===== src/rtl/mpd_io_release_ctrl.sv =====
// mpd_io_release_ctrl
//   Qualifies a configuration-done signature, then releases IO banks one at a
//   time with a fixed gap, and finally reports fabric_done. An asynchronous
//   pad override forces immediate completion. A synchronous clear returns the
//   controller to IDLE. A free-running heartbeat drives an LED.
//
// Ports
//   CLK           : clock, rising-edge
//   resetn        : asynchronous active-low reset
//   cfg_sig       : configuration latch signature word (SIG_W bits)
//   done_override : asynchronous pad input, forces done
//   clear         : synchronous return-to-IDLE request
//   bank_en       : per-bank IO release enables (NUM_BANKS bits, monotonic)
//   fabric_done   : high exactly while in DONE
//   heart_led     : heartbeat counter MSB
//   state_o       : state encoding IDLE=0 QUAL=1 RELEASE=2 DONE=3
module mpd_io_release_ctrl #(
  parameter int              SIG_W         = 48,
  parameter logic [SIG_W-1:0] SIGNATURE    = 48'hFEEDBADCA77E,
  parameter int              STABLE_CYCLES = 16,
  parameter int              NUM_BANKS     = 4,
  parameter int              GAP_CYCLES    = 8,
  parameter int              HB_BITS       = 22
) (
  input  logic                 CLK,
  input  logic                 resetn,
  input  logic [SIG_W-1:0]     cfg_sig,
  input  logic                 done_override,
  input  logic                 clear,
  output logic [NUM_BANKS-1:0] bank_en,
  output logic                 fabric_done,
  output logic                 heart_led,
  output logic [1:0]           state_o
);

  // Elaboration-time parameter range checks
  if (STABLE_CYCLES < 1 || STABLE_CYCLES > 255) begin : g_bad_stable
    $error("mpd_io_release_ctrl: STABLE_CYCLES must be 1..255");
  end
  if (NUM_BANKS < 1 || NUM_BANKS > 16) begin : g_bad_banks
    $error("mpd_io_release_ctrl: NUM_BANKS must be 1..16");
  end
  if (GAP_CYCLES < 1 || GAP_CYCLES > 255) begin : g_bad_gap
    $error("mpd_io_release_ctrl: GAP_CYCLES must be 1..255");
  end
  if (HB_BITS < 1 || SIG_W < 1) begin : g_bad_width
    $error("mpd_io_release_ctrl: HB_BITS and SIG_W must be at least 1");
  end

  typedef enum logic [1:0] {
    ST_IDLE    = 2'd0,
    ST_QUAL    = 2'd1,
    ST_RELEASE = 2'd2,
    ST_DONE    = 2'd3
  } state_t;

  // Terminal counter values: counters stop at these and never wrap.
  localparam logic [7:0]           QUAL_LAST  = 8'(STABLE_CYCLES - 1);
  localparam logic [7:0]           GAP_LAST   = 8'(GAP_CYCLES - 1);
  localparam logic [3:0]           LAST_IDX   = 4'(NUM_BANKS - 1);
  localparam logic [NUM_BANKS-1:0] FIRST_BANK = NUM_BANKS'(1'b1);
  localparam logic [NUM_BANKS-1:0] ALL_BANKS  = {NUM_BANKS{1'b1}};
  localparam logic [NUM_BANKS-1:0] NO_BANKS   = {NUM_BANKS{1'b0}};

  state_t               state_r, state_s;
  logic [7:0]           qual_cnt_r, qual_cnt_s;
  logic [7:0]           gap_cnt_r, gap_cnt_s;
  logic [3:0]           bank_idx_r, bank_idx_s, next_idx_s;
  logic [NUM_BANKS-1:0] bank_en_r, bank_en_s, next_bank_s;
  logic                 done_r;
  logic                 match_r;
  logic                 ovr_meta_r, ovr_sync_r;   // ovr_sync_r is ovr_s
  logic [HB_BITS-1:0]   hb_cnt_r;

  // Two-flop synchroniser for the asynchronous override pad
  always_ff @(posedge CLK or negedge resetn) begin
    if (!resetn) begin
      ovr_meta_r <= 1'b0;
      ovr_sync_r <= 1'b0;
    end else begin
      ovr_meta_r <= done_override;
      ovr_sync_r <= ovr_meta_r;
    end
  end

  // Registered signature compare, keeps the wide comparator off the FSM path
  always_ff @(posedge CLK or negedge resetn) begin
    if (!resetn) begin
      match_r <= 1'b0;
    end else begin
      match_r <= (cfg_sig == SIGNATURE);
    end
  end

  // Free-running heartbeat; clear deliberately does not touch it
  always_ff @(posedge CLK or negedge resetn) begin
    if (!resetn) begin
      hb_cnt_r <= {HB_BITS{1'b0}};
    end else begin
      hb_cnt_r <= hb_cnt_r + {{(HB_BITS-1){1'b0}}, 1'b1};
    end
  end

  // One-hot mask of the bank that the next gap expiry will enable
  always_comb begin
    next_idx_s  = bank_idx_r + 4'd1;
    next_bank_s = NO_BANKS;
    for (int i = 0; i < NUM_BANKS; i++) begin
      next_bank_s[i] = (4'(i) == next_idx_s);
    end
  end

  // Next-state logic: override beats clear, clear beats normal sequencing
  always_comb begin
    state_s    = state_r;
    qual_cnt_s = qual_cnt_r;
    gap_cnt_s  = gap_cnt_r;
    bank_idx_s = bank_idx_r;
    bank_en_s  = bank_en_r;
    if (ovr_sync_r) begin
      state_s    = ST_DONE;
      bank_en_s  = ALL_BANKS;
      qual_cnt_s = 8'd0;
      gap_cnt_s  = 8'd0;
      bank_idx_s = 4'd0;
    end else if (clear) begin
      state_s    = ST_IDLE;
      bank_en_s  = NO_BANKS;
      qual_cnt_s = 8'd0;
      gap_cnt_s  = 8'd0;
      bank_idx_s = 4'd0;
    end else begin
      case (state_r)
        ST_IDLE: begin
          if (match_r && (QUAL_LAST == 8'd0)) begin
            // A single matching cycle already satisfies qualification
            state_s    = (NUM_BANKS == 1) ? ST_DONE : ST_RELEASE;
            bank_en_s  = bank_en_r | FIRST_BANK;
            qual_cnt_s = 8'd0;
            gap_cnt_s  = 8'd0;
            bank_idx_s = 4'd0;
          end else if (match_r) begin
            state_s    = ST_QUAL;
            qual_cnt_s = 8'd1;
          end else begin
            qual_cnt_s = 8'd0;
          end
        end
        ST_QUAL: begin
          if (!match_r) begin
            state_s    = ST_IDLE;
            qual_cnt_s = 8'd0;
          end else if (qual_cnt_r == QUAL_LAST) begin
            // This edge counts the final required matching cycle
            state_s    = (NUM_BANKS == 1) ? ST_DONE : ST_RELEASE;
            bank_en_s  = bank_en_r | FIRST_BANK;
            qual_cnt_s = 8'd0;
            gap_cnt_s  = 8'd0;
            bank_idx_s = 4'd0;
          end else begin
            qual_cnt_s = qual_cnt_r + 8'd1;
          end
        end
        ST_RELEASE: begin
          // match_r is ignored here: release progress is sticky
          if (gap_cnt_r == GAP_LAST) begin
            gap_cnt_s  = 8'd0;
            bank_idx_s = next_idx_s;
            bank_en_s  = bank_en_r | next_bank_s;
            if (next_idx_s == LAST_IDX) begin
              state_s = ST_DONE;
            end else begin
              state_s = ST_RELEASE;
            end
          end else begin
            gap_cnt_s = gap_cnt_r + 8'd1;
          end
        end
        ST_DONE: begin
          state_s = ST_DONE;
        end
        default: begin
          state_s    = ST_IDLE;
          bank_en_s  = NO_BANKS;
          qual_cnt_s = 8'd0;
          gap_cnt_s  = 8'd0;
          bank_idx_s = 4'd0;
        end
      endcase
    end
  end

  // FSM, counter and output registers
  always_ff @(posedge CLK or negedge resetn) begin
    if (!resetn) begin
      state_r    <= ST_IDLE;
      qual_cnt_r <= 8'd0;
      gap_cnt_r  <= 8'd0;
      bank_idx_r <= 4'd0;
      bank_en_r  <= NO_BANKS;
      done_r     <= 1'b0;
    end else begin
      state_r    <= state_s;
      qual_cnt_r <= qual_cnt_s;
      gap_cnt_r  <= gap_cnt_s;
      bank_idx_r <= bank_idx_s;
      bank_en_r  <= bank_en_s;
      done_r     <= (state_s == ST_DONE);
    end
  end

  assign bank_en     = bank_en_r;
  assign fabric_done = done_r;
  assign heart_led   = hb_cnt_r[HB_BITS-1];
  assign state_o     = state_r;

endmodule


===== config.mk =====
export PLATFORM = asap7
export DESIGN_NAME = mpd_io_release_ctrl
export DESIGN_NICKNAME = d
export VERILOG_FILES = /design/src/rtl/mpd_io_release_ctrl.sv
export SDC_FILE = /design/constraint.sdc
export NUM_CORES = 1
export LEC_CHECK = 0
export BUFFER_PORTS_ARGS = -buffer_cell BUFx2_ASAP7_75t_R
export CAP_MARGIN = 20
export CELL_PAD_IN_SITES_DETAIL_PLACEMENT = 0
export CELL_PAD_IN_SITES_GLOBAL_PLACEMENT = 2
export CORE_MARGIN = 1.2
export CORE_UTILIZATION = 37
export CORNER = BC
export DETAILED_ROUTE_END_ITERATION = 16
export GPL_TIMING_DRIVEN = 0
export PLACE_DENSITY = 0.85
export SLEW_MARGIN = 10
export SYNTH_ARGS = -nofsm -noshare
export SYNTH_HDL_FRONTEND = slang
export SYNTH_SLANG_ARGS = --single-unit

===== constraint.sdc =====
# times in ps, capacitances in fF
create_clock -name CLK -period 270 [get_ports CLK]
set_input_delay 13.5 -clock CLK [delete_from_list [all_inputs] [get_ports CLK]]
set_output_delay 13.5 -clock CLK [all_outputs]
set_load 1 [all_outputs]

==> results of run 1 <==
## what timing repair did
action	4_1_cts	5_1_grt
setup endpoints to repair	0	1
endpoints found under the hold margin	9	1
setup buffers	0	2
hold buffers	10	1
resized for setup	0	0
## layout by cell type, fill, tap and decap left out, drive strengths merged, types with 6 or more instances in the layout
master / Yosys / routed
AND2: 12 / 12
AND5: 6 / 6
OR4: 13 / 13
OR2: 8 / 8
INV: 31 / 33
NAND2: 8 / 8
OR3: 17 / 17
TIEHI: 1 / 52
AND3: 10 / 10
XOR2: 16 / 16
AND4: 10 / 10
OA211: 6 / 6
DFFASRHQN: 52 / 52
BUF: 8 / 85
AO21: 14 / 14
OAI21: 16 / 16
## power by group
part	leakage, nW	switching, mW	internal, mW
clock	0.391	0.0926	0.0357
sequential	5.48	0.00400	0.182
combinational	16.5	0.0382	0.0329
total	22.3	0.135	0.251
## flip-flops by register name, indices dropped and copies added, names as in the netlist, 2 cells and up
| signal | count |
|---|---|
| state_o | 2 |
| qual_cnt_r | 8 |
| hb_cnt_r | 22 |
| gap_cnt_r | 8 |
| bank_idx_r | 4 |
| bank_en | 4 |
## worst paths after layout
| check | slack (ps) | from | cells past startpoint | to |
|---|---|---|---|---|
| setup reg to reg | 8 | hb_cnt_r[1]$_DFF_PN0_ | 5 | hb_cnt_r[19]$_DFF_PN0_ |
| min in group CLK | 2 | cfg_sig[26] | 5 | match_r$_DFF_PN0_ |
| max in group asynchronous | 231 | resetn | 1 | bank_en[0]$_DFFE_PN0P_ |
| setup / recovery | 8 | hb_cnt_r[1]$_DFF_PN0_ | 5 | hb_cnt_r[19]$_DFF_PN0_ |
| hold / removal | -4 | resetn | 1 | hb_cnt_r[8]$_DFF_PN0_ |
| hold reg to reg | 33 | ovr_meta_r$_DFF_PN0_ | 1 | ovr_sync_r$_DFF_PN0_ |
## cell families after synthesis
logic type | Yosys count | share of synthesized area, %
other cells | 1 | 0.112
flops | 52 | 50.4
compound gates | 50 | 14.1
xor+xnor | 17 | 7.00
buf+inv | 39 | 4.99
simple gates | 95 | 23.4
## cell type report
cell class                 instances  area [µm²]  share of cell area (%)
sequential                        52        19.7                    40.0
multi-input combinational        162        17.4                    35.3
timing repair buffer              71        5.21                    10.5
tie                               52        2.27                    4.61
tap                               74        2.16                    4.37
inverter                          31        1.36                    2.75
buffer                             8       0.598                    1.21
clock buffer                       6       0.437                   0.887
clock inverter                     2       0.175                   0.355
## metal layers
layer | global-route usage (%) | vias to the layer above | share of wire (%)
M7 | 0 | - | 0
M6 | 0 | 0 | 0
M5 | 1.58 | 0 | 2.2
M4 | 3.40 | 13 | 12
M3 | 9.85 | 114 | 45
M2 | 11.8 | 1490 | 41
M1 | - | 1097 | -
## through the flow
stage	util, %	instance area [µm²]	worst slack, ps
after floorplan	-	41.4	21.0
after global placement	46.8	47.7	12.1
after detailed placement	46.8	47.7	11.3
after CTS	48.1	49.1	5.46
after global routing	48.4	49.3	1.04
final	48.4	49.3	7.82
==> flow_metrics.env, run 1 <==
export IMPL_violations="negative hold slack"
export IMPL_setup_viol=0
export IMPL_cts_buffers=5
export IMPL_crit_family="simple AND/OR/NAND/NOR gates"
export IMPL_period_share_pct=97.1
export IMPL_worstPathCellList="OR5x1 -> OR4x2 -> OR4x2 -> OR4x1 -> XOR2x2"
export IMPL_critPathArrivalTime_ps=293
export IMPL_crit_required_ps=301
export IMPL_clk_pin_slew_ps=34
export IMPL_finalCriticalPeriod_ps=262
export IMPL_chipWidth_um=12.7
export IMPL_power_mw=0.385
export IMPL_portBuffers=58
export IMPL_yosys_area_top_type="DFFASRHQNx1"
export IMPL_synth_area_top_cells="DFFASRHQNx1 (50%), XOR2x2 (6.6%), OAI21x1 (4.8%)"
export IMPL_slew_headroom_pct=44.6
export IMPL_insertedDiodeCount=0
export IMPL_critPathMostFrequentCell="OR4x2"
export IMPL_worst_slew_pin_slew_ps=177
export IMPL_start_util_pct=38.4
export IMPL_path_buf_inv=0
export IMPL_irDropWorstVdd_v=0.00322
export IMPL_grt_pass1_vias=2654
export IMPL_hold_viol=3
export IMPL_avgSynthCellArea_um2=0.154
export IMPL_num_rows=37
export IMPL_endpoint_kind="register"
export IMPL_drive_above_1_share_pct=34.6
export IMPL_grt_pass1_wl_um=1180
export IMPL_cts_sinks=52
export IMPL_wl_m3_um=306
export IMPL_dieArea_um2=161
export IMPL_timing_hold_ws_ps=-4.38
export IMPL_die_h_um=12.7
export IMPL_final_setup_tns_ps=0
export IMPL_ys_types=28
export IMPL_crit_type="register to register"
export IMPL_ys_seq_area_share_pct=50.4
export IMPL_wirelength_m2_um=281
export IMPL_wl_m4_um=79
export IMPL_num_io_pins=60
export IMPL_fp_coreArea_um2=102
export IMPL_first_iter_violations=73
export IMPL_grt_ovfl_total=0
export IMPL_htree_num_levels=2
export IMPL_yosysWarnings=1
export IMPL_insertion_delay_ps=43
export IMPL_crit_path_start_kind="register"
export IMPL_ys_ff_latch=52
export IMPL_max_cap_violations=0
export IMPL_syn2layout_area_growth_pct=26.1
export IMPL_tritoncts="done"
export IMPL_cp_slowest_stage_delay_ps=57
export IMPL_place_inst=437
export IMPL_wirelength_um=682
export IMPL_path_max_fanout=6
export IMPL_drtPass1Iterations=3
export IMPL_syn_inst=254
export IMPL_skew_ps=4.93
export IMPL_slew_viol_final=0
export IMPL_stdcell_count=458
export IMPL_cp_slowest_cell="DFFASRHQNx1"
export IMPL_p_per_area_nw_per_um2=7810
export IMPL_p_leak_nw=22.3
export IMPL_rsz0062_at_grt="false"
export IMPL_vias_per_cell=5.93
export IMPL_yosys_top_cells_count="DFFASRHQNx1 (52), INVx1 (31), OR3x1 (17)"
export IMPL_drc=0
export IMPL_layout_nets=435
export IMPL_synth_ff_type="DFFASRHQNx1"
export IMPL_grt_max_degree=53
export IMPL_gp_congestion=0.552
export IMPL_fmax_mhz=3810
export IMPL_clockRootBuffer="BUFx2"
export IMPL_yosys_area_top_type_share_pct=50.4
export IMPL_clockBufferDepth=2
export IMPL_final_antenna_net_count=0
export IMPL_yosysMostFrequentCell="DFFASRHQNx1"
export IMPL_synthesis_area_um2=39.1
export IMPL_vias=2714
export IMPL_wl_per_cell_um=1.49
export IMPL_status="finished, violations left"
export IMPL_fillerInstances=553
export IMPL_dp_hpwl_um=529
export IMPL_hold_class="input pin to asynchronous set/reset pin"
export IMPL_async_flop_share_pct=100
export IMPL_track_usage_pct=5.39
No activity file was read; power rests on OpenSTA's default activity.
==> run 2, diff against run 1 <==
--- a/config.mk
+++ b/config.mk
@@ -5,16 +5,17 @@
 export SDC_FILE = /design/constraint.sdc
 export NUM_CORES = 1
 export LEC_CHECK = 0
+export ABC_AREA = 1
 export BUFFER_PORTS_ARGS = -buffer_cell BUFx2_ASAP7_75t_R
 export CAP_MARGIN = 20
 export CELL_PAD_IN_SITES_DETAIL_PLACEMENT = 0
 export CELL_PAD_IN_SITES_GLOBAL_PLACEMENT = 2
 export CORE_MARGIN = 1.2
-export CORE_UTILIZATION = 37
+export CORE_UTILIZATION = 38
 export CORNER = BC
 export DETAILED_ROUTE_END_ITERATION = 16
 export GPL_TIMING_DRIVEN = 0
-export PLACE_DENSITY = 0.85
+export PLACE_DENSITY = 0.91
 export SLEW_MARGIN = 10
 export SYNTH_ARGS = -nofsm -noshare
 export SYNTH_HDL_FRONTEND = slang
==> run 2 against run 1 <==
The run still ends with negative hold slack unresolved. Sequential share of layout area fell by 3.8 points. Worst hold slack got worse by 0.096 ps. Via count rose by 4.9%. Routed wire length rose by 11%. Fmax rose by 23%. Sequential power rose by 5%. Critical path depth rose by 1. Register-to-register slack improved by 49 ps. Flip-flop and latch count did not move. Non-clock buffer count fell by 11. Design area rose by 11%. Global-route usage rose by 0.076 points.
==> flow_metrics.env, run 2 <==
export IMPL_status="finished, violations left"
export IMPL_violations="negative hold slack"
export IMPL_design_area_um2=54.5
export IMPL_use_m4_pct=3.35
export IMPL_ys_types=30
export IMPL_busiest_layer="M3"
export IMPL_hold_class="input pin to asynchronous set/reset pin"
export IMPL_clkPwrFrac_pct=37.2
export IMPL_synthesis_area_um2=44.0
export IMPL_p_per_area_nw_per_um2=8020
export IMPL_power_mw=0.438
export IMPL_grtUsagem2_pct=10.6
export IMPL_synth_ff_type="DFFASRHQNx1"
export IMPL_num_io_pins=60
export IMPL_swShare_pct=36.5
export IMPL_postCtsHoldBufs=9
export IMPL_mostFrequentLayoutCells="BUFx2 (68), DFFASRHQNx1 (52), TIEHIx1 (52)"
export IMPL_synth_area_top_cells="DFFASRHQNx1 (45%), XOR2x2 (10%), NOR2x1 (5.6%)"
export IMPL_tritoncts="done"
export IMPL_wl_per_cell_um=1.51
export IMPL_final_common_cell="BUFx2"
export IMPL_ys_seq_area_share_pct=44.8
export IMPL_clk_pin_slew_ps=25
export IMPL_rsz0062_at_grt="false"
export IMPL_p_leak_nw=25.7
export IMPL_grt_ovfl_total=0
export IMPL_largest_reg_flops=22
export IMPL_grt_max_degree=53
export IMPL_start_util_pct=39.1
export IMPL_avgSynthCellArea_um2=0.150
export IMPL_ys_ff_latch=52
export IMPL_fp_coreArea_um2=113
export IMPL_crit_type="register to register"
export IMPL_finalCriticalPeriod_ps=213
export IMPL_irDropWorstVdd_v=0.00312
export IMPL_yosysMostFrequentCell="DFFASRHQNx1"
export IMPL_track_usage_pct=5.46
export IMPL_crit_required_ps=303
export IMPL_grt_pass1_wl_um=1280
export IMPL_insertedDiodeCount=0
export IMPL_first_iter_violations=40
export IMPL_period_share_pct=79.0
export IMPL_cts_sinks=52
export IMPL_yosysWarnings=1
export IMPL_skew_ps=4.08
export IMPL_chipWidth_um=13.2
export IMPL_fillerInstances=608
export IMPL_vias=2847
export IMPL_cellInternalPower_mw=0.278
export IMPL_critPathArrivalTime_ps=246
export IMPL_dp_hpwl_um=610
export IMPL_max_cap_violations=0
export IMPL_htree_num_levels=2
export IMPL_endpoint_kind="register"
export IMPL_reg_largest_list="hb_cnt_r: 22 flops, gap_cnt_r: 8 flops, qual_cnt_r: 8 flops"
export IMPL_power_frac_seq_pct=44.6
export IMPL_drive_above_1_share_pct=32.3
export IMPL_use_m3_pct=11.3
export IMPL_combinationalPowerShare_pct=18.3
export IMPL_final_antenna_net_count=0
export IMPL_crit_path_start_kind="register"
export IMPL_setup_viol=0
export IMPL_clockBufferDepth=2
export IMPL_fmax_mhz=4690
export IMPL_grt_pass1_vias=2878
export IMPL_drtPass1Iterations=3
export IMPL_yosys_top_cells_count="DFFASRHQNx1 (52), INVx1 (43), NOR2x1 (28), XOR2x2 (28), NAND2x1 (25)"
export IMPL_slew_viol_final=0
export IMPL_switching_power_mw=0.160
export IMPL_cts_resized=0
export IMPL_timing_hold_ws_ps=-4.48
export IMPL_insertion_delay_ps=46
export IMPL_drc=0
export IMPL_cts_buffers=5
export IMPL_syn_inst=294
export IMPL_slew_headroom_pct=46.7
export IMPL_gp_congestion=0.533
export IMPL_cts_setup_buffers=0
export IMPL_portBuffers=59
export IMPL_largest_register="hb_cnt_r"
export IMPL_wirelength_um=755
export IMPL_path_max_fanout=8
export IMPL_die_h_um=13.2
export IMPL_syn2layout_area_growth_pct=23.9
export IMPL_num_rows=39
export IMPL_vias_per_cell=5.71
export IMPL_hold_viol=11
export IMPL_dieArea_um2=173
export IMPL_yosys_area_top_type="DFFASRHQNx1"
export IMPL_worst_slew_pin_slew_ps=171
export IMPL_final_setup_tns_ps=0
export IMPL_async_flop_share_pct=100
export IMPL_clockRootBuffer="BUFx4"
export IMPL_layout_nets=472
export IMPL_place_area_um2=52.8
export IMPL_yosys_area_top_type_share_pct=44.8
[run 2: worst paths after layout]
| path | startpoint | to | slack, ps | depth (start not counted) |
|---|---|---|---|---|
| setup reg to reg | ovr_sync_r$_DFF_PN0_ | bank_en[0]$_DFFE_PN0P_ | 57 | 6 |
| hold reg to reg | ovr_meta_r$_DFF_PN0_ | ovr_sync_r$_DFF_PN0_ | 32 | 1 |
| max in group asynchronous | resetn | fabric_done$_DFF_PN0_ | 236 | 1 |
| min in group CLK | clear | bank_en[0]$_DFFE_PN0P_ | 4 | 5 |
| setup / recovery | ovr_sync_r$_DFF_PN0_ | bank_en[0]$_DFFE_PN0P_ | 57 | 6 |
| hold / removal | resetn | qual_cnt_r[6]$_DFFE_PN0P_ | -4 | 1 |
[run 2: layout make-up]
cell class / count / area, µm² / share of cell area (%)
clock buffers: 5 / 0.510 / 0.936
inverters: 50 / 2.51 / 4.60
clock inverters: 3 / 0.539 / 0.989
well taps: 78 / 2.27 / 4.17
repair buffers: 68 / 4.96 / 9.09
multi-input cells: 191 / 21.8 / 39.9
flip-flops and latches: 52 / 19.7 / 36.1
tie cells: 52 / 2.27 / 4.17
[run 2: kinds of logic after synthesis]
kind of cell / synth area share (%)
other: 0.0993
DFF: 44.8
and+or+nand+nor: 25.8
AOI/OAI and AO/OA: 12.4
buffers and inverters: 5.70
xor gates and xnor gates: 11.3
[run 2: worst max-delay path, stage by stage (launching register included)]
cell         delay (ps)
DFFASRHQNx1          64
NAND2x2              29
NOR2x1               34
AND2x6               33
INVx8                 9
NAND2x2              12
OAI21x1              11
[run 2: stage by stage]
step                      instances  util, %  worst slack (ps)
after global placement          482     46.9              63.6
after global routing            499     48.4              53.2
after floorplan                 345        -              84.9
after CTS                       499     48.4              60.6
after detailed placement        482     46.9              64.2
final                           499     48.4              56.6
[run 2: power by group through the flow]
stage	Clock, mW	Sequential, mW	Combinational, mW
detailed placement	0	0.201	0.0784
floorplan	0	0.200	0.0481
CTS	0.167	0.195	0.0806
finish	0.163	0.195	0.0799
global route	0.174	0.196	0.0846
global placement	0	0.201	0.0780
[run 2: per-layer routing]
metal	up-vias	wire length [µm]
M1	1150	-
M2	1568	285
M3	113	365
M4	16	88
M5	0	15
M6	0	0
M7	-	0
==> run 3, diff against run 2 <==
==> constraint.sdc (replaced) <==
# times in ps, capacitances in fF
create_clock -name CLK -period 215 [get_ports CLK]
set_input_delay 10.75 -clock CLK [delete_from_list [all_inputs] [get_ports CLK]]
set_output_delay 10.75 -clock CLK [all_outputs]
set_load 1 [all_outputs]
==> run 3 against run 2 <==
Combinational power increased by 29%. The flow now finishes without violations. Non-clock buffer count up 3. Fmax grew 2.7%. Sequential power up 25%. First-iteration DRC count is 23% higher. Utilization increased by 0.22 points. Global-route usage stayed put. Power grew 26%.
==> flow_metrics.env, run 3 (synthesis gave the netlist of run 2 again) <==
export IMPL_clockRootBuffer="BUFx4"
export IMPL_slew_headroom_pct=46.3
export IMPL_timing_hold_ws_ps=1.57
export IMPL_final_setup_tns_ps=0
export IMPL_vias_per_cell=5.70
export IMPL_swShare_pct=36.4
export IMPL_max_cap_violations=0
export IMPL_use_m4_pct=3.35
export IMPL_grt_ovfl_total=0
export IMPL_crit_end="bank_idx_r[0]$_DFFE_PN0P_"
export IMPL_place_area_um2=52.8
export IMPL_reg2reg_depth=7
export IMPL_dp_hpwl_um=610
export IMPL_grt_pass1_vias=2878
export IMPL_r2r_end="bank_idx_r[0]$_DFFE_PN0P_"
export IMPL_tritoncts="done"
export IMPL_power_mw=0.551
export IMPL_hold_class="input pin to register"
export IMPL_fp_coreArea_um2=113
export IMPL_layout_nets=475
export IMPL_critPathArrivalTime_ps=240
export IMPL_die_h_um=13.2
export IMPL_cts_buffers=5
export IMPL_dieArea_um2=173
export IMPL_vias=2863
export IMPL_largest_register="hb_cnt_r"
export IMPL_p_leak_nw=25.9
export IMPL_design_area_um2=54.8
export IMPL_startpoint="state_o[1]$_DFF_PN0_"
export IMPL_grtUsagem2_pct=10.6
export IMPL_wirelength_um=756
export IMPL_switching_power_mw=0.200
export IMPL_clk_pin_slew_ps=23
export IMPL_final_common_cell="BUFx2"
export IMPL_finalCriticalPeriod_ps=208
export IMPL_wl_per_cell_um=1.51
export IMPL_final_antenna_net_count=0
export IMPL_power_frac_seq_pct=44.3
export IMPL_clockBufferDepth=2
export IMPL_reg2reg_slack_ps=7
export IMPL_insertion_delay_ps=46
export IMPL_insertedDiodeCount=0
export IMPL_cts_sinks=52
export IMPL_setup_slack_ps=7.33
export IMPL_use_m3_pct=11.3
export IMPL_combinationalPowerShare_pct=18.6
export IMPL_track_usage_pct=5.46
export IMPL_period_share_pct=96.6
export IMPL_num_rows=39
export IMPL_drc=0
export IMPL_fmax_mhz=4820
export IMPL_gp_congestion=0.533
export IMPL_worst_slew_pin_slew_ps=172
export IMPL_p_per_area_nw_per_um2=10000
export IMPL_irDropWorstVdd_v=0.00390
export IMPL_hold_viol=0
export IMPL_chipWidth_um=13.2
export IMPL_clkPwrFrac_pct=37.0
export IMPL_r2r_start="state_o[1]$_DFF_PN0_"
export IMPL_largest_reg_flops=22
export IMPL_portBuffers=59
export IMPL_final_util_pct=48.7
export IMPL_setup_viol=0
export IMPL_drtPass1Iterations=3
export IMPL_stdcell_count=502
export IMPL_crit_required_ps=247
export IMPL_crit_type="register to register"
export IMPL_endpoint_kind="register"
export IMPL_mostFrequentLayoutCells="BUFx2 (69), DFFASRHQNx1 (52), TIEHIx1 (52)"
export IMPL_num_io_pins=60
export IMPL_path_max_fanout=8
export IMPL_grt_pass1_wl_um=1280
export IMPL_busiest_layer="M3"
export IMPL_place_inst=482
export IMPL_start_util_pct=39.1
export IMPL_grt_max_degree=53
export IMPL_first_iter_violations=49
export IMPL_rsz0062_at_grt="false"
export IMPL_slew_viol_final=0
export IMPL_syn2layout_area_growth_pct=24.4
export IMPL_reg_largest_list="hb_cnt_r: 22 flops, gap_cnt_r: 8 flops, qual_cnt_r: 8 flops"
export IMPL_htree_num_levels=2
export IMPL_drive_above_1_share_pct=32.8
export IMPL_crit_path_start_kind="register"
export IMPL_cellInternalPower_mw=0.350
export IMPL_status="finished clean"
export IMPL_dp_slack_ps=9.23
export IMPL_skew_ps=4.13
[run 3: cell types whose count changed in the layout (fill, tap and decap cells not counted), sizes merged]
cell	previous run	this run
BUF	73	76
[run 3: worst min-delay path by stage]
stage | from | endpoint | slack, ps | cells after the start
finish | clear | bank_en[0]$_DFFE_PN0P_ | 2 | 5
global route | clear | bank_en[0]$_DFFE_PN0P_ | 2 | 5
CTS | resetn | qual_cnt_r[6]$_DFFE_PN0P_ | 0.01 | 1
detailed placement | done_override | ovr_meta_r$_DFF_PN0_ | 12 | 1
global placement | done_override | ovr_meta_r$_DFF_PN0_ | 12 | 1
floorplan | resetn | bank_en[0]$_DFFE_PN0P_ | -6 | 0
[run 3: layout make-up]
type	count	area [µm²]
tie cells	52	2.27
clock inverters	3	0.539
clock buffers	5	0.510
inverters	50	2.51
repair buffers	71	5.21
well taps	78	2.27
multi-input cells	191	21.8
flip-flops and latches	52	19.7
fillers	614	57.8
[run 3: power groups by stage]
stage | clock (mW) | combinational, mW | sequential, mW
finish | 0.204 | 0.103 | 0.244
global route | 0.219 | 0.109 | 0.245
CTS | 0.210 | 0.101 | 0.245
detailed placement | 0 | 0.0984 | 0.252
global placement | 0 | 0.0979 | 0.252
floorplan | 0 | 0.0604 | 0.251
[run 3: per-layer routing]
layer,vias to the layer above,wire (µm)
M1,1156,-
M2,1578,292
M3,113,361
M4,16,86
M5,0,15
M6,0,0
M7,-,0
[run 3: timing repair]
item / 4_1_cts / 5_1_grt
endpoints found under the setup margin: 0 / 4
hold endpoints to repair: 5 / 1
setup buffers: 0 / 2
gates resized for setup: 0 / 0
hold buffers: 9 / 1
[run 3: worst max-delay path, cell delays in order, from the launching register on]
cell	delay (ps)
DFFASRHQNx1	65
INVx5	10
NAND2x2	15
NOR2x1	32
AND2x6	33
INVx8	9
NAND2x2	11
OAI21x1	11
